This run uses the ASAP7 PDK with modified .lib files. The gates' delay, capacitance and power values were changed, so the results differ from those of the original ASAP7. The other PDK files (.lef, .gds, wire RC) are unchanged.

`src/rtl/cpu_host_mbox.sv`:
```
// CPU/host mailbox: a TX FIFO (CPU to host) and an RX FIFO (host to CPU), each with a
// control/status register and sticky error flags.
module cpu_host_mbox #(
  parameter int unsigned DEPTH = 16
) (
  input  logic        clk,
  input  logic        rst,
  input  logic        wr_reg,
  input  logic        rd_reg,
  input  logic [10:0] op_sel,
  input  logic [15:0] tos,
  output logic [15:0] par,
  output logic        h_rd_valid,
  output logic [15:0] h_rd_data,
  input  logic        h_rd_ready,
  input  logic        h_wr_valid,
  input  logic [15:0] h_wr_data,
  output logic        h_wr_ready,
  output logic        irq
);

  localparam int unsigned AW = $clog2(DEPTH);
  localparam int unsigned CW = AW + 1;
  localparam int unsigned DW = 16;

  logic [DW-1:0] tx_mem [DEPTH];
  logic [DW-1:0] rx_mem [DEPTH];

  logic [AW-1:0] tx_wp, tx_rp, rx_wp, rx_rp;
  logic [AW-1:0] tx_wp_nxt, tx_rp_nxt, rx_wp_nxt, rx_rp_nxt;
  logic [CW-1:0] tx_count, rx_count, tx_count_nxt, rx_count_nxt;
  logic          tx_ovf, rx_unf, tx_ovf_nxt, rx_unf_nxt;

  logic tx_push_req, ctl_wr, tx_flush, rx_flush, flag_clr;
  logic tx_full, rx_empty, h_pop, tx_push, cpu_pop_req, rx_pop, h_push;
  logic tx_ovf_set, rx_unf_set;
  logic [DW-1:0] status;
  logic unused_bits;

  assign unused_bits = ^{op_sel[10:2], tos[15:3]};

  // Decode CPU strobes and FIFO handshakes
  assign tx_push_req = wr_reg & op_sel[0];
  assign ctl_wr      = wr_reg & op_sel[1];
  assign tx_flush    = ctl_wr & tos[0];
  assign rx_flush    = ctl_wr & tos[1];
  assign flag_clr    = ctl_wr & tos[2];

  assign tx_full     = (tx_count == CW'(DEPTH));
  assign rx_empty    = (rx_count == '0);
  assign h_pop       = (tx_count != '0) & h_rd_ready;
  assign tx_push     = tx_push_req & (~tx_full | h_pop);
  assign tx_ovf_set  = tx_push_req & tx_full & ~h_pop;

  assign cpu_pop_req = rd_reg & op_sel[0];
  assign rx_pop      = cpu_pop_req & ~rx_empty;
  assign rx_unf_set  = cpu_pop_req & rx_empty;
  assign h_push      = h_wr_valid & h_wr_ready;

  assign h_rd_valid  = (tx_count != '0);
  assign h_rd_data   = tx_mem[tx_rp];
  assign h_wr_ready  = (rx_count != CW'(DEPTH));

  assign status = {tx_ovf, rx_unf, 2'b00, tx_full, rx_empty, 5'(tx_count), 5'(rx_count)};

  // par feeds tos on the same edge as rd_reg, so it is purely combinational
  always_comb begin
    par = '0;
    if (rst && rd_reg) begin
      if (op_sel[0]) begin
        par = rx_empty ? '0 : rx_mem[rx_rp];
      end else if (op_sel[1]) begin
        par = status;
      end
    end
  end

  // TX pointer/count next state; flush wins over any same-cycle push/pop
  always_comb begin
    tx_wp_nxt    = tx_wp;
    tx_rp_nxt    = tx_rp;
    tx_count_nxt = tx_count;
    if (tx_flush) begin
      tx_wp_nxt    = '0;
      tx_rp_nxt    = '0;
      tx_count_nxt = '0;
    end else begin
      if (tx_push) tx_wp_nxt = tx_wp + AW'(1);
      if (h_pop)   tx_rp_nxt = tx_rp + AW'(1);
      case ({tx_push, h_pop})
        2'b10:   tx_count_nxt = tx_count + CW'(1);
        2'b01:   tx_count_nxt = tx_count - CW'(1);
        default: tx_count_nxt = tx_count;
      endcase
    end
  end

  // RX pointer/count next state
  always_comb begin
    rx_wp_nxt    = rx_wp;
    rx_rp_nxt    = rx_rp;
    rx_count_nxt = rx_count;
    if (rx_flush) begin
      rx_wp_nxt    = '0;
      rx_rp_nxt    = '0;
      rx_count_nxt = '0;
    end else begin
      if (h_push) rx_wp_nxt = rx_wp + AW'(1);
      if (rx_pop) rx_rp_nxt = rx_rp + AW'(1);
      case ({h_push, rx_pop})
        2'b10:   rx_count_nxt = rx_count + CW'(1);
        2'b01:   rx_count_nxt = rx_count - CW'(1);
        default: rx_count_nxt = rx_count;
      endcase
    end
  end

  // A new error event outranks a same-cycle clear
  always_comb begin
    tx_ovf_nxt = tx_ovf_set | (tx_ovf & ~flag_clr);
    rx_unf_nxt = rx_unf_set | (rx_unf & ~flag_clr);
  end

  always_ff @(posedge clk or negedge rst) begin
    if (!rst) begin
      tx_wp    <= '0;
      tx_rp    <= '0;
      tx_count <= '0;
      rx_wp    <= '0;
      rx_rp    <= '0;
      rx_count <= '0;
      tx_ovf   <= 1'b0;
      rx_unf   <= 1'b0;
      irq      <= 1'b0;
    end else begin
      tx_wp    <= tx_wp_nxt;
      tx_rp    <= tx_rp_nxt;
      tx_count <= tx_count_nxt;
      rx_wp    <= rx_wp_nxt;
      rx_rp    <= rx_rp_nxt;
      rx_count <= rx_count_nxt;
      tx_ovf   <= tx_ovf_nxt;
      rx_unf   <= rx_unf_nxt;
      irq      <= (tx_count_nxt != '0);
    end
  end

  // Storage carries no reset; validity is tracked by the counts
  always_ff @(posedge clk) begin
    if (tx_push && !tx_flush) tx_mem[tx_wp] <= tos;
    if (h_push && !rx_flush)  rx_mem[rx_wp] <= h_wr_data;
  end

endmodule

```
`config.mk`:
```
export PLATFORM = asap7
export DESIGN_NAME = cpu_host_mbox
export DESIGN_NICKNAME = d
export VERILOG_FILES = /design/src/rtl/cpu_host_mbox.sv
export SDC_FILE = /design/constraint.sdc
export NUM_CORES = 1
export LEC_CHECK = 0
export ABC_AREA = 1
export BC_NLDM_LIB_FILES = /design/modified/asap7sc7p5t_AO_RVT_FF_nldm_211120.lib /design/modified/asap7sc7p5t_INVBUF_RVT_FF_nldm_220122.lib /design/modified/asap7sc7p5t_OA_RVT_FF_nldm_211120.lib /design/modified/asap7sc7p5t_SIMPLE_RVT_FF_nldm_211120.lib /design/modified/asap7sc7p5t_SEQ_RVT_FF_nldm_220123.lib
export CORE_ASPECT_RATIO = 1.5
export CORE_MARGIN = 1
export CORE_UTILIZATION = 55
export CORNER = BC
export CTS_CLUSTER_DIAMETER = 8
export DETAILED_ROUTE_END_ITERATION = 8
export DONT_BUFFER_PORTS = 1
export PLACE_DENSITY_LB_ADDON = 0.12
export RECOVER_POWER = 25
export SKIP_LAST_GASP = 1
export SYNTH_ARGS = -nofsm -noshare
export SYNTH_HDL_FRONTEND = slang
export SYNTH_SLANG_ARGS = --single-unit
```
`constraint.sdc`:
```
# times in ps, capacitances in fF
create_clock -name clk -period 149 [get_ports clk]
set_input_delay 7.45 -clock clk [delete_from_list [all_inputs] [get_ports clk]]
set_output_delay 7.45 -clock clk [all_outputs]
set_load 1 [all_outputs]
```
`asap7_excerpts/config.mk`:
```
# Excerpt of asap7/config.mk
# The design's config.mk overrides what is set with ?=.
export DONT_USE_CELLS          = *x1p*_ASAP7* *xp*_ASAP7*
export DONT_USE_CELLS          += SDF* ICG*
export IO_PLACER_H             ?= M4
export IO_PLACER_V             ?= M5
export MIN_ROUTING_LAYER       ?= M2
export MIN_CLK_ROUTING_LAYER   ?= M4
export MAX_ROUTING_LAYER       ?= M7
```
`asap7_excerpts/tech.lef`:
```
# Excerpt of asap7/lef/asap7_tech_1x_201209.lef
LAYER M1
  TYPE ROUTING ;
  DIRECTION VERTICAL ;
  PITCH 0.036 ;
  WIDTH 0.018 ;
END M1
LAYER M2
  TYPE ROUTING ;
  DIRECTION HORIZONTAL ;
  WIDTH 0.018 ;
  PITCH 0.045 0.036 ;
END M2
LAYER M3
  TYPE ROUTING ;
  DIRECTION VERTICAL ;
  PITCH 0.036 ;
  WIDTH 0.018 ;
END M3
LAYER M4
  TYPE ROUTING ;
  DIRECTION HORIZONTAL ;
  PITCH 0.048 ;
  WIDTH 0.024 ;
END M4
LAYER M5
  TYPE ROUTING ;
  DIRECTION VERTICAL ;
  PITCH 0.048 ;
  WIDTH 0.024 ;
END M5
LAYER M6
  TYPE ROUTING ;
  DIRECTION HORIZONTAL ;
  PITCH 0.064 ;
  WIDTH 0.032 ;
END M6
LAYER M7
  TYPE ROUTING ;
  DIRECTION VERTICAL ;
  PITCH 0.064 ;
  WIDTH 0.032 ;
  TYPE ROUTING ;
  DIRECTION VERTICAL ;
END M7
# Excerpt of asap7/lef/asap7sc7p5t_28_R_1x_220121a.lef
SITE asap7sc7p5t
  CLASS CORE ;
  SIZE 0.054 BY 0.270 ;
END asap7sc7p5t
```
`asap7_excerpts/setRC.tcl`:
```
# Excerpt of asap7/setRC.tcl
# Resistance in kohm and capacitance in fF, per um of wire. Final timing uses extracted values instead.
set_layer_rc -layer M2 -resistance 4.62311E-02 -capacitance 1.84542E-01
set_layer_rc -layer M3 -resistance 3.63251E-02 -capacitance 1.53955E-01
set_layer_rc -layer M4 -resistance 2.03083E-02 -capacitance 1.89434E-01
set_layer_rc -layer M5 -resistance 1.93005E-02 -capacitance 1.71593E-01
set_layer_rc -layer M6 -resistance 1.18619E-02 -capacitance 1.76146E-01
set_layer_rc -layer M7 -resistance 1.25311E-02 -capacitance 1.47030E-01
set_wire_rc -signal -resistance 3.23151E-02 -capacitance 1.73323E-01
set_wire_rc -clock -resistance 5.13971E-02 -capacitance 1.44549E-01
```
`asap7_excerpts/modified/cells.lib`:
```
/* modified .lib (not the original values) */
/* An excerpt, not the whole library; the values are the modified ones that the flow read. It holds,
   for a selection of cell families, the type with the most total area after synthesis of run 1.
   Some cells of the worst setup path after layout of run 1 are included. Delay tables are given for
   some arcs of that path, cut to the rows and columns near its slews and loads. Where several
   tables fit an arc's edges, the slowest sets its delay; tables that set no delay on this path are
   left out. The other tables are samples, cut to their first index points. Units and nominal
   conditions, the same in each file, are given once. Everything else is left out. */
/* /design/modified/asap7sc7p5t_AO_RVT_FF_nldm_211120.lib (modified) */
library (asap7sc7p5t_AO_RVT_FF_nldm_211120) {
  delay_model : table_lookup;
  capacitive_load_unit (1,ff);
  leakage_power_unit : "1pW";
  time_unit : "1ps";
  voltage_unit : "1V";
  nom_voltage : 0.77;
  lu_table_template (delay_template_7x7_x1) {
    variable_1 : input_net_transition;
    variable_2 : total_output_net_capacitance;
  }
  cell (AO21x1_ASAP7_75t_R) {
    area : 0.08748;
    leakage_power () {
      value : 170.591;
    }
    pin (Y) {
      direction : output;
      function : "(A1 * A2) + (B)";
      timing () {
        related_pin : "A2";
        timing_sense : positive_unate;
        timing_type : combinational;
        cell_fall (delay_template_7x7_x1) {
          index_1 ("80, 160");
          index_2 ("0.72, 1.44, 2.88");
          values ( \
            "15.1089, 16.4543, 18.7133", \
            "19.4808, 20.9609, 23.3343" \
          );
        }
      }
    }
    pin (A1) {
      direction : input;
      capacitance : 0.520807;
    }
    pin (A2) {
      direction : input;
      capacitance : 0.532705;
    }
    pin (B) {
      direction : input;
      capacitance : 0.532949;
    }
  }
}
/* /design/modified/asap7sc7p5t_INVBUF_RVT_FF_nldm_220122.lib (modified) */
library (asap7sc7p5t_INVBUF_RVT_FF_nldm_211120) {
  lu_table_template (delay_template_7x7_x1) {
    variable_1 : input_net_transition;
    variable_2 : total_output_net_capacitance;
  }
  cell (BUFx12f_ASAP7_75t_R) {
    area : 0.26244;
    pin (Y) {
      direction : output;
      function : "A";
      timing () {
        related_pin : "A";
        timing_sense : positive_unate;
        timing_type : combinational;
        cell_fall (delay_template_7x7_x1) {
          index_1 ("5, 10");
          index_2 ("46.08, 92.16");
          values ( \
            "11.5065, 16.5919", \
            "12.3343, 17.441" \
          );
        }
      }
    }
    pin (A) {
      direction : input;
      capacitance : 2.78387;
    }
  }
  cell (BUFx2_ASAP7_75t_R) {
    area : 0.0729;
    leakage_power () {
      value : 177.436;
    }
    pin (Y) {
      direction : output;
      function : "A";
    }
    pin (A) {
      direction : input;
      capacitance : 0.617435;
    }
  }
  cell (INVx1_ASAP7_75t_R) {
    area : 0.04374;
    leakage_power () {
      value : 59.3615;
    }
    pin (Y) {
      direction : output;
      function : "!A";
    }
    pin (A) {
      direction : input;
      capacitance : 0.519624;
    }
  }
  cell (INVx2_ASAP7_75t_R) {
    area : 0.05832;
    pin (Y) {
      direction : output;
      function : "!A";
      timing () {
        related_pin : "A";
        timing_sense : negative_unate;
        timing_type : combinational;
        cell_fall (delay_template_7x7_x1) {
          index_1 ("5, 10");
          index_2 ("2.88, 5.76");
          values ( \
            "4.21901, 6.52059", \
            "5.23618, 7.58649" \
          );
        }
      }
    }
    pin (A) {
      direction : input;
      capacitance : 1.00354;
    }
  }
}
/* /design/modified/asap7sc7p5t_OA_RVT_FF_nldm_211120.lib (modified) */
library (asap7sc7p5t_OA_RVT_FF_nldm_211120) {
  lu_table_template (delay_template_7x7_x1) {
    variable_1 : input_net_transition;
    variable_2 : total_output_net_capacitance;
  }
  power_lut_template (power_template_7x7_x1) {
    variable_1 : input_transition_time;
    variable_2 : total_output_net_capacitance;
  }
  cell (OA21x2_ASAP7_75t_R) {
    area : 0.10206;
    leakage_power () {
      value : 275.856;
    }
    pin (Y) {
      direction : output;
      function : "(A1 * B) + (A2 * B)";
      internal_power () {
        related_pin : "B";
        when : "(!A1 * A2)";
        rise_power (power_template_7x7_x1) {
          index_1 ("5, 10");
          index_2 ("1.44, 2.88");
          values ( \
            "0.17688, 0.185066", \
            "0.172074, 0.179716" \
          );
        }
      }
    }
    pin (A1) {
      direction : input;
      capacitance : 0.636908;
    }
    pin (A2) {
      direction : input;
      capacitance : 0.667945;
    }
    pin (B) {
      direction : input;
      capacitance : 0.655411;
    }
  }
  cell (OAI22x1_ASAP7_75t_R) {
    area : 0.1458;
    pin (Y) {
      direction : output;
      function : "(!A1 * !A2) + (!B1 * !B2)";
      timing () {
        related_pin : "A1";
        timing_sense : negative_unate;
        timing_type : combinational;
        when : "(!A2 * B1 * !B2)";
        cell_rise (delay_template_7x7_x1) {
          index_1 ("10, 20, 40");
          index_2 ("1.44, 2.88");
          values ( \
            "5.66195, 7.7503", \
            "6.72165, 8.97718", \
            "8.29737, 10.9255" \
          );
        }
      }
    }
    pin (A1) {
      direction : input;
      capacitance : 1.23357;
    }
    pin (A2) {
      direction : input;
      capacitance : 1.37525;
    }
    pin (B1) {
      direction : input;
      capacitance : 1.13752;
    }
    pin (B2) {
      direction : input;
      capacitance : 1.28674;
    }
  }
}
/* /design/modified/asap7sc7p5t_SIMPLE_RVT_FF_nldm_211120.lib (modified) */
library (asap7sc7p5t_SIMPLE_RVT_FF_nldm_250407) {
  lu_table_template (delay_template_7x7) {
    variable_1 : input_net_transition;
    variable_2 : total_output_net_capacitance;
  }
  power_lut_template (power_template_7x7) {
    variable_1 : input_transition_time;
    variable_2 : total_output_net_capacitance;
  }
  cell (AND3x1_ASAP7_75t_R) {
    area : 0.08748;
    cell_leakage_power : 136.058;
    leakage_power () {
      value : 136.058;
    }
    pin (Y) {
      direction : output;
      function : "(A * B * C)";
      timing () {
        related_pin : "A";
        timing_sense : positive_unate;
        timing_type : combinational;
        cell_rise (delay_template_7x7) {
          index_1 ("5, 10");
          index_2 ("0.72, 1.44");
          values ( \
            "12.1861, 14.1667", \
            "13.1577, 15.1272" \
          );
        }
      }
    }
    pin (A) {
      direction : input;
      capacitance : 0.496525;
    }
    pin (B) {
      direction : input;
      capacitance : 0.46546;
    }
    pin (C) {
      direction : input;
      capacitance : 0.490517;
    }
  }
  cell (FAx1_ASAP7_75t_R) {
    area : 0.20412;
    cell_leakage_power : 194.876;
    leakage_power () {
      value : 194.876;
    }
    pin (CON) {
      direction : output;
      function : "(!A * !B) + (!A * !CI) + (!B * !CI)";
      timing () {
        related_pin : "A";
        timing_sense : negative_unate;
        timing_type : combinational;
        cell_rise (delay_template_7x7) {
          index_1 ("5, 10");
          index_2 ("0.72, 1.44, 2.88");
          values ( \
            "10.2537, 13.013, 18.471", \
            "11.2423, 14.0109, 19.4851" \
          );
        }
      }
    }
    pin (SN) {
      direction : output;
      function : "(A * B * !CI) + (A * !B * CI) + (!A * B * CI) + (!A * !B * !CI)";
    }
    pin (A) {
      direction : input;
      capacitance : 2.22718;
    }
    pin (B) {
      direction : input;
      capacitance : 2.44376;
    }
    pin (CI) {
      direction : input;
      capacitance : 1.79991;
    }
  }
  cell (NAND2x1_ASAP7_75t_R) {
    area : 0.08748;
    cell_leakage_power : 81.7855;
    leakage_power () {
      value : 81.7855;
    }
    pin (Y) {
      direction : output;
      function : "(!A) + (!B)";
      timing () {
        related_pin : "A";
        timing_sense : negative_unate;
        timing_type : combinational;
        cell_rise (delay_template_7x7) {
          index_1 ("5, 10, 20");
          index_2 ("0.72, 1.44");
          values ( \
            "6.04885, 7.61062", \
            "7.3273, 8.8984", \
            "9.58955, 11.4589" \
          );
        }
      }
      internal_power () {
        related_pin : "B";
        rise_power (power_template_7x7) {
          index_1 ("5, 10");
          index_2 ("0.72, 1.44");
          values ( \
            "0.165755, 0.181224", \
            "0.151178, 0.164599" \
          );
        }
      }
    }
    pin (A) {
      direction : input;
      capacitance : 0.971082;
    }
    pin (B) {
      direction : input;
      capacitance : 0.972495;
    }
  }
  cell (NOR2x1_ASAP7_75t_R) {
    area : 0.08748;
    cell_leakage_power : 64.2221;
    leakage_power () {
      value : 64.2221;
    }
    pin (Y) {
      direction : output;
      function : "(!A * !B)";
      timing () {
        related_pin : "A";
        timing_sense : negative_unate;
        timing_type : combinational;
        cell_rise (delay_template_7x7) {
          index_1 ("5, 10, 20");
          index_2 ("1.44, 2.88");
          values ( \
            "4.47556, 6.38194", \
            "5.1355, 7.05141", \
            "6.13902, 8.26792" \
          );
        }
      }
    }
    pin (A) {
      direction : input;
      capacitance : 1.06765;
    }
    pin (B) {
      direction : input;
      capacitance : 1.08211;
    }
  }
  cell (OR2x2_ASAP7_75t_R) {
    area : 0.08748;
    cell_leakage_power : 229.618;
    leakage_power () {
      value : 229.618;
    }
    pin (Y) {
      direction : output;
      function : "(A) + (B)";
      timing () {
        related_pin : "A";
        timing_sense : positive_unate;
        timing_type : combinational;
        cell_rise (delay_template_7x7) {
          index_1 ("5, 10, 20");
          index_2 ("1.44, 2.88, 5.76");
          values ( \
            "8.57022, 9.9834, 12.4747", \
            "9.50664, 10.9162, 13.412", \
            "11.2715, 12.681, 15.1703" \
          );
        }
      }
    }
    pin (A) {
      direction : input;
      capacitance : 0.476519;
    }
    pin (B) {
      direction : input;
      capacitance : 0.474795;
    }
  }
  cell (TIEHIx1_ASAP7_75t_R) {
    area : 0.04374;
    cell_leakage_power : 1.85942;
    leakage_power () {
      value : 1.85942;
    }
    pin (H) {
      direction : output;
      function : "1";
    }
  }
  cell (XOR2x2_ASAP7_75t_R) {
    area : 0.16038;
    cell_leakage_power : 332.789;
    leakage_power () {
      value : 332.789;
    }
    pin (Y) {
      direction : output;
      function : "(A * !B) + (!A * B)";
      timing () {
        related_pin : "A";
        timing_sense : non_unate;
        timing_type : combinational;
        cell_rise (delay_template_7x7) {
          index_1 ("5, 10, 20");
          index_2 ("1.44, 2.88, 5.76");
          values ( \
            "18.0726, 20.0952, 23.5384", \
            "19.2206, 21.2465, 24.6889", \
            "21.2171, 23.2447, 26.6893" \
          );
        }
      }
    }
    pin (A) {
      direction : input;
      capacitance : 0.776744;
    }
    pin (B) {
      direction : input;
      capacitance : 0.843757;
    }
  }
}
/* /design/modified/asap7sc7p5t_SEQ_RVT_FF_nldm_220123.lib (modified) */
library (asap7sc7p5t_SEQ_RVT_FF_nldm_220123) {
  lu_table_template (delay_template_7x7) {
    variable_1 : input_net_transition;
    variable_2 : total_output_net_capacitance;
  }
  power_lut_template (passive_power_template_7x1) {
    variable_1 : input_transition_time;
  }
  cell (DFFASRHQNx1_ASAP7_75t_R) {
    area : 0.37908;
    pin (QN) {
      direction : output;
      function : "IQN";
      timing () {
        related_pin : "CLK";
        timing_sense : non_unate;
        timing_type : rising_edge;
        cell_rise (delay_template_7x7) {
          index_1 ("5, 10");
          index_2 ("0.72, 1.44");
          values ( \
            "25.1219, 27.5235", \
            "26.1521, 28.5607" \
          );
        }
      }
    }
    pin (CLK) {
      direction : input;
      capacitance : 0.372332;
    }
    pin (D) {
      direction : input;
      capacitance : 0.461337;
    }
    pin (RESETN) {
      direction : input;
      capacitance : 0.594153;
    }
    pin (SETN) {
      direction : input;
      capacitance : 0.8617;
    }
    ff (IQN,IQNN) {
      clear : "!SETN";
      clocked_on : "CLK";
      next_state : "!D";
      preset : "!RESETN";
    }
  }
  cell (DFFHQNx1_ASAP7_75t_R) {
    area : 0.2916;
    leakage_power () {
      value : 296.875;
    }
    pin (QN) {
      direction : output;
      function : "IQN";
    }
    pin (CLK) {
      direction : input;
      capacitance : 0.386287;
      internal_power () {
        when : "(!D * !QN)";
        fall_power (passive_power_template_7x1) {
          index_1 ("5, 10, 20");
          values ( \
            "0.70074, 0.695084, 0.69005" \
          );
        }
      }
    }
    pin (D) {
      direction : input;
      capacitance : 0.459799;
    }
    ff (IQN,IQNN) {
      clocked_on : "CLK";
      next_state : "!D";
    }
  }
}
```
# results with the modified .lib
Use of the excerpt's cells after synthesis of run 1
{"cell_type": "DFFHQNx1", "count": 512, "area_um2": 149.299}
{"cell_type": "OA21x2", "count": 638, "area_um2": 65.114}
{"cell_type": "NAND2x1", "count": 520, "area_um2": 45.490}
{"cell_type": "AO21x1", "count": 306, "area_um2": 26.769}
{"cell_type": "BUFx2", "count": 161, "area_um2": 11.737}
{"cell_type": "DFFASRHQNx1", "count": 29, "area_um2": 10.993}
{"cell_type": "NOR2x1", "count": 74, "area_um2": 6.474}
{"cell_type": "INVx1", "count": 92, "area_um2": 4.024}
{"cell_type": "AND3x1", "count": 29, "area_um2": 2.537}
{"cell_type": "OAI22x1", "count": 12, "area_um2": 1.750}
{"cell_type": "OR2x2", "count": 16, "area_um2": 1.400}
{"cell_type": "XOR2x2", "count": 4, "area_um2": 0.642}
{"cell_type": "FAx1", "count": 2, "area_um2": 0.408}
{"cell_type": "INVx2", "count": 2, "area_um2": 0.117}
{"cell_type": "TIEHIx1", "count": 1, "area_um2": 0.044}
{"cell_type": "other types (27)", "count": 306, "area_um2": 39.045}
{"cell_type": "all cells", "count": 2704, "area_um2": 365.841}

Worst setup path after layout of run 1, arc by arc
Extracted parasitics: loads include the wires, and delays are computed at the effective capacitance, not at the whole load.
{"block": "layout_path_start", "path_kind": "register -> output", "launch_clock_arrival_ps": 38.4}
{"cell_type": "DFFASRHQNx1", "arc": "CLK->QN", "edges": "rise->rise", "input_wire_delay_ps": 0.0, "input_transition_ps": 7.5, "fanout": 1, "load_cap_fF": 0.75, "arc_delay_ps": 25.7, "t_out_ps": 64.1}
{"cell_type": "BUFx3", "arc": "A->Y", "edges": "rise->rise", "input_wire_delay_ps": 0.0, "input_transition_ps": 9.1, "fanout": 4, "load_cap_fF": 5.56, "arc_delay_ps": 8.3, "t_out_ps": 72.5}
{"cell_type": "INVx2", "arc": "A->Y", "edges": "rise->fall", "input_wire_delay_ps": 1.2, "input_transition_ps": 8.9, "fanout": 2, "load_cap_fF": 3.96, "arc_delay_ps": 5.7, "t_out_ps": 79.5}
{"cell_type": "BUFx12f", "arc": "A->Y", "edges": "fall->fall", "input_wire_delay_ps": 0.3, "input_transition_ps": 8.4, "fanout": 65, "load_cap_fF": 58.80, "arc_delay_ps": 8.3, "t_out_ps": 88.0}
{"cell_type": "AO21x1", "arc": "A2->Y", "edges": "fall->fall", "input_wire_delay_ps": 32.4, "input_transition_ps": 101.7, "fanout": 1, "load_cap_fF": 1.12, "arc_delay_ps": 17.0, "t_out_ps": 137.4}
{"cell_type": "OA211x2", "arc": "B->Y", "edges": "fall->fall", "input_wire_delay_ps": 0.2, "input_transition_ps": 6.4, "fanout": 1, "load_cap_fF": 1.18, "arc_delay_ps": 13.7, "t_out_ps": 151.3}
{"cell_type": "NOR2x1", "arc": "A->Y", "edges": "fall->rise", "input_wire_delay_ps": 0.1, "input_transition_ps": 5.6, "fanout": 1, "load_cap_fF": 1.53, "arc_delay_ps": 4.6, "t_out_ps": 156.0}
{"cell_type": "AOI21x1", "arc": "A2->Y", "edges": "rise->fall", "input_wire_delay_ps": 0.2, "input_transition_ps": 6.4, "fanout": 1, "load_cap_fF": 1.91, "arc_delay_ps": 4.9, "t_out_ps": 161.2}
{"cell_type": "OAI22x1", "arc": "A1->Y", "edges": "fall->rise", "input_wire_delay_ps": 0.4, "input_transition_ps": 10.4, "fanout": 1, "load_cap_fF": 1.99, "arc_delay_ps": 6.4, "t_out_ps": 167.9}
{"block": "layout_path_end", "t_arrival_ps": 168.3, "t_required_ps": 141.5, "path_slack_ps": -26.7}

# results with the modified .lib
==> flow_metrics.env, run 1 <==
export IMPL_post_route_period_util_pct=118
export IMPL_post_synth_fa_ha_maj_area_fraction_pct=0.112
export IMPL_synth_seq_cells=541
export IMPL_number_of_placement_rows=116
export IMPL_power_switching_mw=8.73
export IMPL_pin_count_of_the_biggest_net_entering_global_routing=66
export IMPL_achievable_frequency_ghz=5.69
export IMPL_fin_tns_setup_ps=-1252
export IMPL_dieArea_um2=774
export IMPL_route_m3_wl_mm=5.33
export IMPL_cell_area_after_synthesis_um2=366
export IMPL_drc=0
export IMPL_io_pins=84
export IMPL_final_fill_count=3230
export IMPL_worstSetupStartpoint="rx_rp[0]"
export IMPL_cp_start_kind="register"
export IMPL_synth_top_area_cell="DFFHQNx1_ASAP7_75t_R"
export IMPL_rsz_0062_raised_after_global_routing="yes"
export IMPL_min_path_cells=5
export IMPL_power_frac_seq_pct=42.6
export IMPL_timing_max_cap_violations=0
export IMPL_synthXorXnorAreaFrac_pct=0.263
export IMPL_finalHoldViolations=0
export IMPL_yosysWarnings=1
export IMPL_power_frac_clock_pct=11.7
export IMPL_track_usage_pct=13.3
export IMPL_worst_hold_margin_ps=3.62
export IMPL_timing_worst_setup_path_type="reg2out"
export IMPL_powerDensity_mw_per_mm2=57000
export IMPL_routed_wl_mm=9.17
export IMPL_critPathMaxFanout=65
export IMPL_postRouteAntennaNets=0
export IMPL_worstReg2RegStart="rx_count[3]"
export IMPL_die_height_um=33.6
export IMPL_report_final_slew_viol_count=0
export IMPL_wl_m2_mm=3.01
export IMPL_fp_coreArea_um2=658
export IMPL_switching_share_pct=36.2
export IMPL_clock_tree_from_tritoncts="done"
export IMPL_placer_congestion=0.566
export IMPL_cts_sinks=541
export IMPL_min_from="tos[2]"
export IMPL_detailroute_wirelength_m4_um=702
export IMPL_clock_tree_root_cell="BUFx8_ASAP7_75t_R"
export IMPL_skew_ps=5.03
export IMPL_timing_worst_slew_pin_value_ps=103
export IMPL_grt_pass1_wl_mm=13.0
export IMPL_die_width_um=23.1
export IMPL_intPower_mw=15.4
export IMPL_routedWlPerCell_um=2.79
export IMPL_ys_top_cells_by_area="DFFHQNx1_ASAP7_75t_R 41%, OA21x2_ASAP7_75t_R 18%, NAND2x1_ASAP7_75t_R 12%"
export IMPL_vdd_ir_drop_max_v=0.0247
export IMPL_viasPerCell=7.90
export IMPL_slew_headroom_pct=67.8
export IMPL_critPathArrivalTime_ps=168
export IMPL_netlist_instances=2704
export IMPL_place_port_buffers=0
export IMPL_fin_total_pwr_mw=24.1
export IMPL_post_route_cells_drive_above_1_share_pct=46.7
export IMPL_overflow=0
export IMPL_synth_area_per_cell_um2=0.135
export IMPL_finalCriticalPeriod_ps=176
export IMPL_violations="setup timing"
export IMPL_nNetsFinal=3087
export IMPL_required_ps=142
export IMPL_critical_path_endpoint_type="primary output"
export IMPL_clock_tree_buffer_depth=3
export IMPL_holdPathEnd="tx_mem[3][2]"
export IMPL_drt_pass1_iterations=4
export IMPL_worstReg2RegEnd="rx_mem[4][9]"
export IMPL_tritoncts_num_buffers=26
export IMPL_regToRegSetupSlack_ps=-12
export IMPL_status="complete, but fails checks"
export IMPL_drtIter0Drc=474
export IMPL_p_comb_share_pct=45.8
export IMPL_yosys_area_top_type_share_pct=40.8
export IMPL_cts_htree_levels=1
export IMPL_ys_dominant_reg_cell="DFFHQNx1_ASAP7_75t_R"
export IMPL_worst_skew_pair_late_latency_ps=39
export IMPL_clk_transition_reported_paths_ps=9
export IMPL_finalWorstSetupSlack_ps=-26.7
export IMPL_hold_path_class="in2reg"
export IMPL_via_count=26000
export IMPL_synthDistinctLibCells=42
export IMPL_leakagePower_nw=560
export IMPL_hpwl_mm=5.52
export IMPL_synthSimpleGateAreaFrac_pct=17.3
export IMPL_reg2reg_depth=14
export IMPL_area_growth_synth_to_final_pct=15.6
export IMPL_synth_compound_area_share_pct=32.4
export IMPL_grt_pass1_vias=23100
export IMPL_dominant_combinational_cell_family_by_area_after_synthesis="compound AO/OA/AOI/OAI gates"
export IMPL_insertedDiodeCount=0
export IMPL_synth_seq_area_share_pct=43.8
export IMPL_placement_setup_worst_slack_ps=5.12
export IMPL_start_util_pct=55.6
export IMPL_setup_viol=187
export IMPL_synth_async_reset_ratio_pct=5.36
## final cells by class
class                      count  area [um2]  area share (%)
timing repair buffer         498        49.5            11.7
tap                          232        6.77            1.60
clock inverter                19        3.82           0.903
tie                           29        1.27           0.300
timing repair inverter         1      0.0875          0.0207
inverter                      95        4.69            1.11
clock buffer                  29        8.46            2.00
multi-input combinational   1844         188            44.5
sequential                   541         160            37.9
## synthesized netlist by cell type (10+ instances only)
library cell             count
NAND2x1_ASAP7_75t_R        520
BUFx4f_ASAP7_75t_R          15
AOI21x1_ASAP7_75t_R         41
AO221x1_ASAP7_75t_R         10
NOR2x1_ASAP7_75t_R          74
INVx1_ASAP7_75t_R           92
OA211x2_ASAP7_75t_R         53
AND3x1_ASAP7_75t_R          29
OR2x2_ASAP7_75t_R           16
OAI21x1_ASAP7_75t_R         41
BUFx2_ASAP7_75t_R          161
OAI22x1_ASAP7_75t_R         12
OA21x2_ASAP7_75t_R         638
NAND2x2_ASAP7_75t_R         25
DFFHQNx1_ASAP7_75t_R       512
BUFx3_ASAP7_75t_R           35
DFFASRHQNx1_ASAP7_75t_R     29
OA221x2_ASAP7_75t_R         10
BUFx6f_ASAP7_75t_R          12
AO21x1_ASAP7_75t_R         306
## logic make-up after synthesis
family | Yosys count
XOR/XNOR | 6
AND/OR/NAND/NOR | 690
flip-flops | 541
other | 1
buffers and inverters | 318
adder cells (fa/ha/maj) | 2
AO/OA/AOI/OAI | 1146
## routing by layer
layer / track usage [%] / vias to the layer above
M7: 0 / -
M6: 0 / 0
M5: 1.65 / 2
M4: 1.73 / 102
M3: 32.9 / 1334
M2: 27.1 / 14800
M1: - / 9780
## placed cells by master, fill, tap and decap left out, drive strengths merged, types with 9 or more instances in the layout
cell	netlist	final
NOR2	77	77
AO21	306	306
INV	95	108
OA221	10	10
NAND2	545	545
AOI21	41	41
BUF	223	527
OA22	9	9
AO221	10	10
TIEHI	1	29
OA211	53	53
OAI22	12	12
AND3	34	34
OAI21	41	41
DFFASRHQN	29	29
OR2	16	16
DFFHQN	512	512
OA21	638	638
AND2	9	9
## power groups by stage
stage | sequential [mW] | clock, mW | combinational (mW)
final | 10.3 | 2.81 | 11.0
after floorplan | 10.2 | 0 | 8.49
after detailed placement | 10.3 | 0 | 9.69
after global placement | 10.3 | 0 | 9.61
after CTS | 10.2 | 2.82 | 10.5
after global routing | 10.3 | 2.95 | 11.5
## flip-flops by register name, summed over array words and instances (netlist names)
name / flops
rx_wp: 4
irq: 1
tx_rp: 4
tx_count: 5
tx_wp: 4
tx_ovf: 1
tx_mem: 256
rx_count: 5
rx_unf: 1
rx_rp: 4
rx_mem: 256
## repair_timing
item                                    CTS  global route
setup buffers                            30            67
hold buffers                            229             0
endpoints found under the hold margin   570             0
pin swaps                                23            68
resized for setup                        83           188
endpoints found under the setup margin   32           180
cloned                                   10            22
## per-stage QoR
stage | std cells | utilization, % | area [um2]
floorplan | 2732 | - | 367
global placement | 2885 | 56.3 | 370
detailed placement | 2885 | 56.3 | 370
CTS | 3202 | 61.7 | 406
global route | 3288 | 64.3 | 423
finish | 3288 | 64.3 | 423
## worst max-delay path: stages, from the launching register on
cell	delay, ps
DFFASRHQNx1_ASAP7_75t_R	26
BUFx3_ASAP7_75t_R	8
INVx2_ASAP7_75t_R	6
BUFx12f_ASAP7_75t_R	8
AO21x1_ASAP7_75t_R	17
OA211x2_ASAP7_75t_R	14
NOR2x1_ASAP7_75t_R	5
AOI21x1_ASAP7_75t_R	5
OAI22x1_ASAP7_75t_R	6
## how the worst max path moves through the flow
stage / endpoint / slack [ps]
after floorplan: rx_mem[9][2] / 6
after global placement: rx_mem[1][14] / 7
after detailed placement: tx_mem[15][0] / 5
after CTS: par[10] / -10
after global routing: par[13] / -29
final: par[14] / -27
Power figures use the tool's default switching activity.
==> run 2, diff against run 1 <==
==> constraint.sdc (replaced) <==
# times in ps, capacitances in fF
create_clock -name clk -period 149 [get_ports clk]
set_input_delay 7.45 -clock clk [delete_from_list [all_inputs] [get_ports clk]]
set_output_delay 7.45 -clock clk [all_outputs]
set_load 5 [all_outputs]
# results with the modified .lib
==> run 2 against run 1 <==
- the run still ends with setup timing unresolved
- largest power group unchanged
- critical path depth unchanged
- sequential cell count is the same
- cell count decreased by 1.4%
- die area unchanged
- via count fell by 1.3%
- sequential power about the same
==> flow_metrics.env, run 2 (synthesized netlist as in run 1, its figures left out) <==
export IMPL_status="complete, but fails checks"
export IMPL_violations="setup timing"
export IMPL_clk_transition_reported_paths_ps=8
export IMPL_hold_path_class="in2async"
export IMPL_final_area_um2=414
export IMPL_dieArea_um2=774
export IMPL_number_of_placement_rows=116
export IMPL_most_frequent_cells_in_the_layout="638 x OA21x2_ASAP7_75t_R, 517 x NAND2x1_ASAP7_75t_R, 512 x DFFHQNx1_ASAP7_75t_R"
export IMPL_cp_start_kind="register"
export IMPL_critPathMaxFanout=65
export IMPL_post_route_period_util_pct=123
export IMPL_drtIter0Drc=507
export IMPL_worstReg2RegStart="rx_count[1]"
export IMPL_clock_tree_from_tritoncts="done"
export IMPL_finalHoldViolations=0
export IMPL_timing_worst_setup_path_type="reg2out"
export IMPL_vdd_ir_drop_max_v=0.0211
export IMPL_slew_headroom_pct=69.6
export IMPL_insertedDiodeCount=0
export IMPL_worst_hold_margin_ps=1.08
export IMPL_routedWlPerCell_um=2.81
export IMPL_drt_pass1_iterations=4
export IMPL_overflow=0
export IMPL_clock_tree_root_cell="BUFx8_ASAP7_75t_R"
export IMPL_finalCriticalPeriod_ps=183
export IMPL_pin_count_of_the_biggest_net_entering_global_routing=66
export IMPL_timing_max_cap_violations=0
export IMPL_finalWorstSetupSlack_ps=-34.1
export IMPL_gr_layer_usage_m3_pct=33.2
export IMPL_timing_worst_slew_pin_value_ps=97.3
export IMPL_die_height_um=33.6
export IMPL_worstSetupStartpoint="rx_rp[0]"
export IMPL_grt_pass1_vias=23100
export IMPL_start_util_pct=55.6
export IMPL_fin_total_pwr_mw=24.5
export IMPL_leakagePower_nw=529
export IMPL_layout_commonest_cell="OA21x2_ASAP7_75t_R"
export IMPL_place_port_buffers=0
export IMPL_nNetsFinal=3038
export IMPL_die_width_um=23.1
export IMPL_area_growth_synth_to_final_pct=13.1
export IMPL_cts_htree_levels=1
export IMPL_critPathArrivalTime_ps=176
export IMPL_tritoncts_num_buffers=28
export IMPL_cts_sinks=541
export IMPL_fin_tns_setup_ps=-628
export IMPL_powerDensity_mw_per_mm2=59100
export IMPL_drc=0
export IMPL_post_route_cells_drive_above_1_share_pct=43.1
export IMPL_rsz_0062_raised_after_global_routing="yes"
export IMPL_worst_skew_pair_late_latency_ps=40
export IMPL_required_ps=142
export IMPL_track_usage_pct=13.5
export IMPL_m2_usage_pct=28.0
export IMPL_viasPerCell=7.91
export IMPL_via_count=25600
export IMPL_grt_pass1_wl_mm=13.2
export IMPL_placed_cell_area_um2=370
export IMPL_fp_coreArea_um2=658
export IMPL_hpwl_mm=5.46
export IMPL_achievable_frequency_ghz=5.46
export IMPL_setup_viol=102
export IMPL_clock_tree_buffer_depth=3
export IMPL_postRouteAntennaNets=0
export IMPL_gr_usage_m4_pct=1.60
export IMPL_final_fill_count=3273
export IMPL_io_pins=84
export IMPL_globalRoute_busiestLayer="M3"
export IMPL_report_final_slew_viol_count=0
export IMPL_routed_wl_mm=9.12
export IMPL_largest_registers="rx_mem: 256 flops, tx_mem: 256 flops"
export IMPL_skew_ps=5.15
export IMPL_placer_congestion=0.564
export IMPL_critical_path_endpoint_type="primary output"
-- run 2: layer usage --
layer | wire, um | vias up | part of all wire, %
M3 | 5290 | 1281 | 58
M6 | 6 | 0 | 0.066
M7 | 0 | - | 0
M5 | 136 | 2 | 1.5
M1 | - | 9684 | -
M2 | 3020 | 14600 | 33
M4 | 672 | 112 | 7.4
-- run 2: path summary, 6_finish.rpt --
kind / to / slack, ps / cells past startpoint
min in group clk: rx_mem[13][5] / 1 / 5
max in group asynchronous: rx_count[3] / 127 / 7
hold reg to reg: rx_mem[14][5] / 27 / 2
hold / removal: rx_wp[0] / 1 / 6
setup / recovery: par[14] / -34 / 8
setup reg to reg: rx_mem[5][9] / -6 / 12
-- run 2: final cells by class --
class,count,area [um2],share of cell area (%)
tie,29,1.27,0.306
clock buffer,33,9.54,2.30
inverter,95,4.68,1.13
multi-input combinational,1844,183,44.3
tap,232,6.77,1.63
timing repair buffer,447,43.6,10.5
sequential,541,160,38.7
clock inverter,19,4.29,1.04
timing repair inverter,1,0.0437,0.0106
-- run 2: repair_timing --
| action | 4_1_cts | 5_1_grt |
|---|---|---|
| endpoints found under the setup margin | 34 | 74 |
| setup buffers | 34 | 26 |
| pin swaps | 44 | 64 |
| cloned | 21 | 10 |
| hold buffers | 225 | 0 |
| gates resized for setup | 115 | 38 |
| hold endpoints to repair | 570 | 0 |
-- run 2: worst max-delay path, stage by stage (launching register included) --
cell and delay (ps):
DFFASRHQNx1_ASAP7_75t_R 26, BUFx3_ASAP7_75t_R 10, INVx4_ASAP7_75t_R 5, BUFx12f_ASAP7_75t_R 8, AO21x1_ASAP7_75t_R 18, OA211x2_ASAP7_75t_R 14, NOR2x1_ASAP7_75t_R 4, AOI21x1_ASAP7_75t_R 5
OAI22x1_ASAP7_75t_R 11
-- run 2: report_power, final --
| group | leakage [nW] | internal, mW | total, mW | switching [mW] |
|---|---|---|---|---|
| sequential | 142 | 8.85 | 10.2 | 1.32 |
| clock | 23.2 | 1.13 | 2.95 | 1.82 |
| combinational | 363 | 5.44 | 11.3 | 5.91 |
-- run 2: per-stage QoR --
step / worst slack [ps] / util (%) / std cells
6_report: -34.1 / 62.9 / 3241
5_1_grt: -34.5 / 62.9 / 3241
4_1_cts: -12.4 / 62.3 / 3211
3_5_place_dp: 5.20 / 56.2 / 2879
3_3_place_gp: 6.97 / 56.2 / 2879
2_1_floorplan: 6.13 / - / 2732
==> run 3, diff against run 2 <==
--- a/config.mk
+++ b/config.mk
@@ -15,7 +15,7 @@
 export DETAILED_ROUTE_END_ITERATION = 8
 export DONT_BUFFER_PORTS = 1
 export PLACE_DENSITY_LB_ADDON = 0.12
-export RECOVER_POWER = 25
+export RECOVER_POWER = 100
 export SKIP_LAST_GASP = 1
 export SYNTH_ARGS = -nofsm -noshare
 export SYNTH_HDL_FRONTEND = slang
# results with the modified .lib
==> run 3 against run 2 <==
- the run still ends with setup timing unresolved
- highest routed layer unchanged
- critical endpoint unchanged
- core utilization decreased by 0.17 points
- count of clock-buffer cells in the layout unchanged
- non-clock buffer count unchanged
- cell count unchanged
- global-route usage unchanged
- critical path depth unchanged
==> flow_metrics.env, run 3 (synthesized netlist as in run 1, its figures left out) <==
export IMPL_status="complete, but fails checks"
export IMPL_violations="setup timing"
export IMPL_cts_sinks=541
export IMPL_tritoncts_num_buffers=28
export IMPL_grt_pass1_wl_mm=13.2
export IMPL_track_usage_pct=13.5
export IMPL_fin_cells=3241
export IMPL_rsz_0062_raised_after_global_routing="yes"
export IMPL_final_area_um2=413
export IMPL_die_height_um=33.6
export IMPL_worstReg2RegEnd="tx_mem[1][3]"
export IMPL_hold_path_class="in2async"
export IMPL_critPathMaxFanout=65
export IMPL_start_util_pct=55.6
export IMPL_clock_tree_from_tritoncts="done"
export IMPL_report_final_slew_viol_count=0
export IMPL_finalHoldViolations=0
export IMPL_die_width_um=23.1
export IMPL_post_route_cells_drive_above_1_share_pct=42.9
export IMPL_critPathArrivalTime_ps=175
export IMPL_post_route_period_util_pct=122
export IMPL_timing_worst_slew_pin_value_ps=92.5
export IMPL_via_count=25800
export IMPL_required_ps=142
export IMPL_placer_congestion=0.564
export IMPL_critical_path_cell_chain="BUFx3, INVx4, BUFx12f, AO21x1, OA211x2, NOR2x1, AOI21x1, OAI22x1"
export IMPL_leakagePower_nw=525
export IMPL_critical_path_slowest_cell="DFFASRHQNx1_ASAP7_75t_R"
export IMPL_finalCriticalPeriod_ps=182
export IMPL_vdd_ir_drop_max_v=0.0212
export IMPL_drt_pass1_iterations=4
export IMPL_fp_coreArea_um2=658
export IMPL_dieArea_um2=774
export IMPL_final_fill_count=3288
export IMPL_worstReg2RegStart="tx_count[0]"
export IMPL_cts_htree_levels=1
export IMPL_io_pins=84
export IMPL_routedWlPerCell_um=2.81
export IMPL_placed_cell_area_um2=370
export IMPL_cp_start_kind="register"
export IMPL_worst_skew_pair_late_latency_ps=40
export IMPL_slowest_delay_ps=26
export IMPL_pin_count_of_the_biggest_net_entering_global_routing=66
export IMPL_drc=0
export IMPL_insertedDiodeCount=0
export IMPL_largest_registers="rx_mem: 256 flops, tx_mem: 256 flops"
export IMPL_most_frequent_cells_in_the_layout="638 x OA21x2_ASAP7_75t_R, 518 x NAND2x1_ASAP7_75t_R, 512 x DFFHQNx1_ASAP7_75t_R"
export IMPL_finalWorstSetupSlack_ps=-33.1
export IMPL_routed_wl_mm=9.12
export IMPL_timing_critical_path_max_delay_family="compound AO/OA/AOI/OAI gates"
export IMPL_place_detailed_instances=2879
export IMPL_regToRegSetupSlack_ps=-13
export IMPL_viasPerCell=7.95
export IMPL_fin_total_pwr_mw=24.4
export IMPL_place_port_buffers=0
export IMPL_cp_num_buf_inv=3
export IMPL_setup_viol=292
export IMPL_powerDensity_mw_per_mm2=59200
export IMPL_area_growth_synth_to_final_pct=12.8
export IMPL_hpwl_mm=5.46
export IMPL_slew_headroom_pct=71.1
export IMPL_number_of_placement_rows=116
export IMPL_reg2reg_depth=11
export IMPL_drtIter0Drc=460
export IMPL_nNetsFinal=3038
export IMPL_skew_ps=5.39
export IMPL_timing_worst_setup_path_type="reg2out"
export IMPL_overflow=0
export IMPL_clock_tree_root_cell="BUFx8_ASAP7_75t_R"
export IMPL_timing_max_cap_violations=0
export IMPL_clk_transition_reported_paths_ps=9
export IMPL_achievable_frequency_ghz=5.49
export IMPL_layout_commonest_cell="OA21x2_ASAP7_75t_R"
export IMPL_grt_pass1_vias=23100
export IMPL_critical_path_endpoint_type="primary output"
export IMPL_postRouteAntennaNets=0
export IMPL_placement_setup_worst_slack_ps=5.20
export IMPL_clock_tree_buffer_depth=3
==> run 3: cell types whose count changed in the layout (fill, tap and decap cells not counted), moves of 2 or more <==
cell	delta
BUFx2_ASAP7_75t_R	+18
BUFx3_ASAP7_75t_R	-15
BUFx6f_ASAP7_75t_R	-5
AND3x4_ASAP7_75t_R	-4
AND3x1_ASAP7_75t_R	+3
BUFx4_ASAP7_75t_R	+2
==> run 3: through the flow <==
step | hold WS [ps] | setup TNS [ps] | utilization, %
2_1_floorplan | -4.04 | 0 | -
4_1_cts | 0.189 | -268 | 62.3
5_1_grt | 0.290 | -3092 | 62.7
3_3_place_gp | -0.0789 | 0 | 56.2
3_5_place_dp | -0.157 | 0 | 56.2
6_report | 0.503 | -1511 | 62.7
==> run 3: worst max path at each step <==
| stage | from | to | slack (ps) | cells after the start |
|---|---|---|---|---|
| 3_3_place_gp | rx_count[3] | rx_mem[5][4] | 7 | 11 |
| 6_report | rx_rp[0] | par[14] | -33 | 8 |
| 3_5_place_dp | rx_count[1] | rx_mem[5][15] | 5 | 11 |
| 5_1_grt | rx_rp[0] | par[14] | -34 | 8 |
| 4_1_cts | rx_count[2] | par[10] | -12 | 9 |
| 2_1_floorplan | rx_count[3] | rx_mem[9][2] | 6 | 11 |
==> run 3: layout make-up <==
class	instances	area [um2]	area share, %
Multi-Input combinational cell	1844	183	44.3
Sequential cell	541	160	38.8
Timing Repair inverter	1	0.0437	0.0106
Tap cell	232	6.77	1.64
Tie cell	29	1.27	0.307
Clock buffer	33	9.54	2.31
Inverter	95	4.68	1.13
Timing Repair Buffer	447	43.1	10.4
Clock inverter	19	4.29	1.04
==> run 3: power breakdown <==
group,internal (mW),switching [mW],total [mW]
logic,5.43,5.90,11.3
registers,8.84,1.31,10.2
clock network,1.13,1.82,2.95
total,15.4,9.03,24.4
==> run 3: tightest hold or removal path, cell delays in order <==
cell and delay (ps):
BUFx2_ASAP7_75t_R 5, BUFx2_ASAP7_75t_R 6, BUFx2_ASAP7_75t_R 6, BUFx2_ASAP7_75t_R 6, BUFx2_ASAP7_75t_R 6, BUFx2_ASAP7_75t_R 13
==> run 3: repair_timing <==
item / CTS / global route
hold endpoints to repair: 570 / 0
cloned: 21 / 10
gates resized for setup: 115 / 38
setup endpoints to repair: 34 / 74
setup buffers: 34 / 26
pin swaps: 44 / 64
hold buffers: 225 / 0
==> run 3: layer usage <==
metal / part of all wire (%) / vias to the layer above / wire, um / track usage (%)
M6: 0.033 / 0 / 3 / 0
M7: 0 / - / 0 / 0
M5: 1.5 / 2 / 141 / 1.74
M1: - / 9684 / - / -
M4: 7.7 / 127 / 703 / 1.60
M3: 58 / 1353 / 5280 / 33.2
M2: 33 / 14600 / 2990 / 28.0
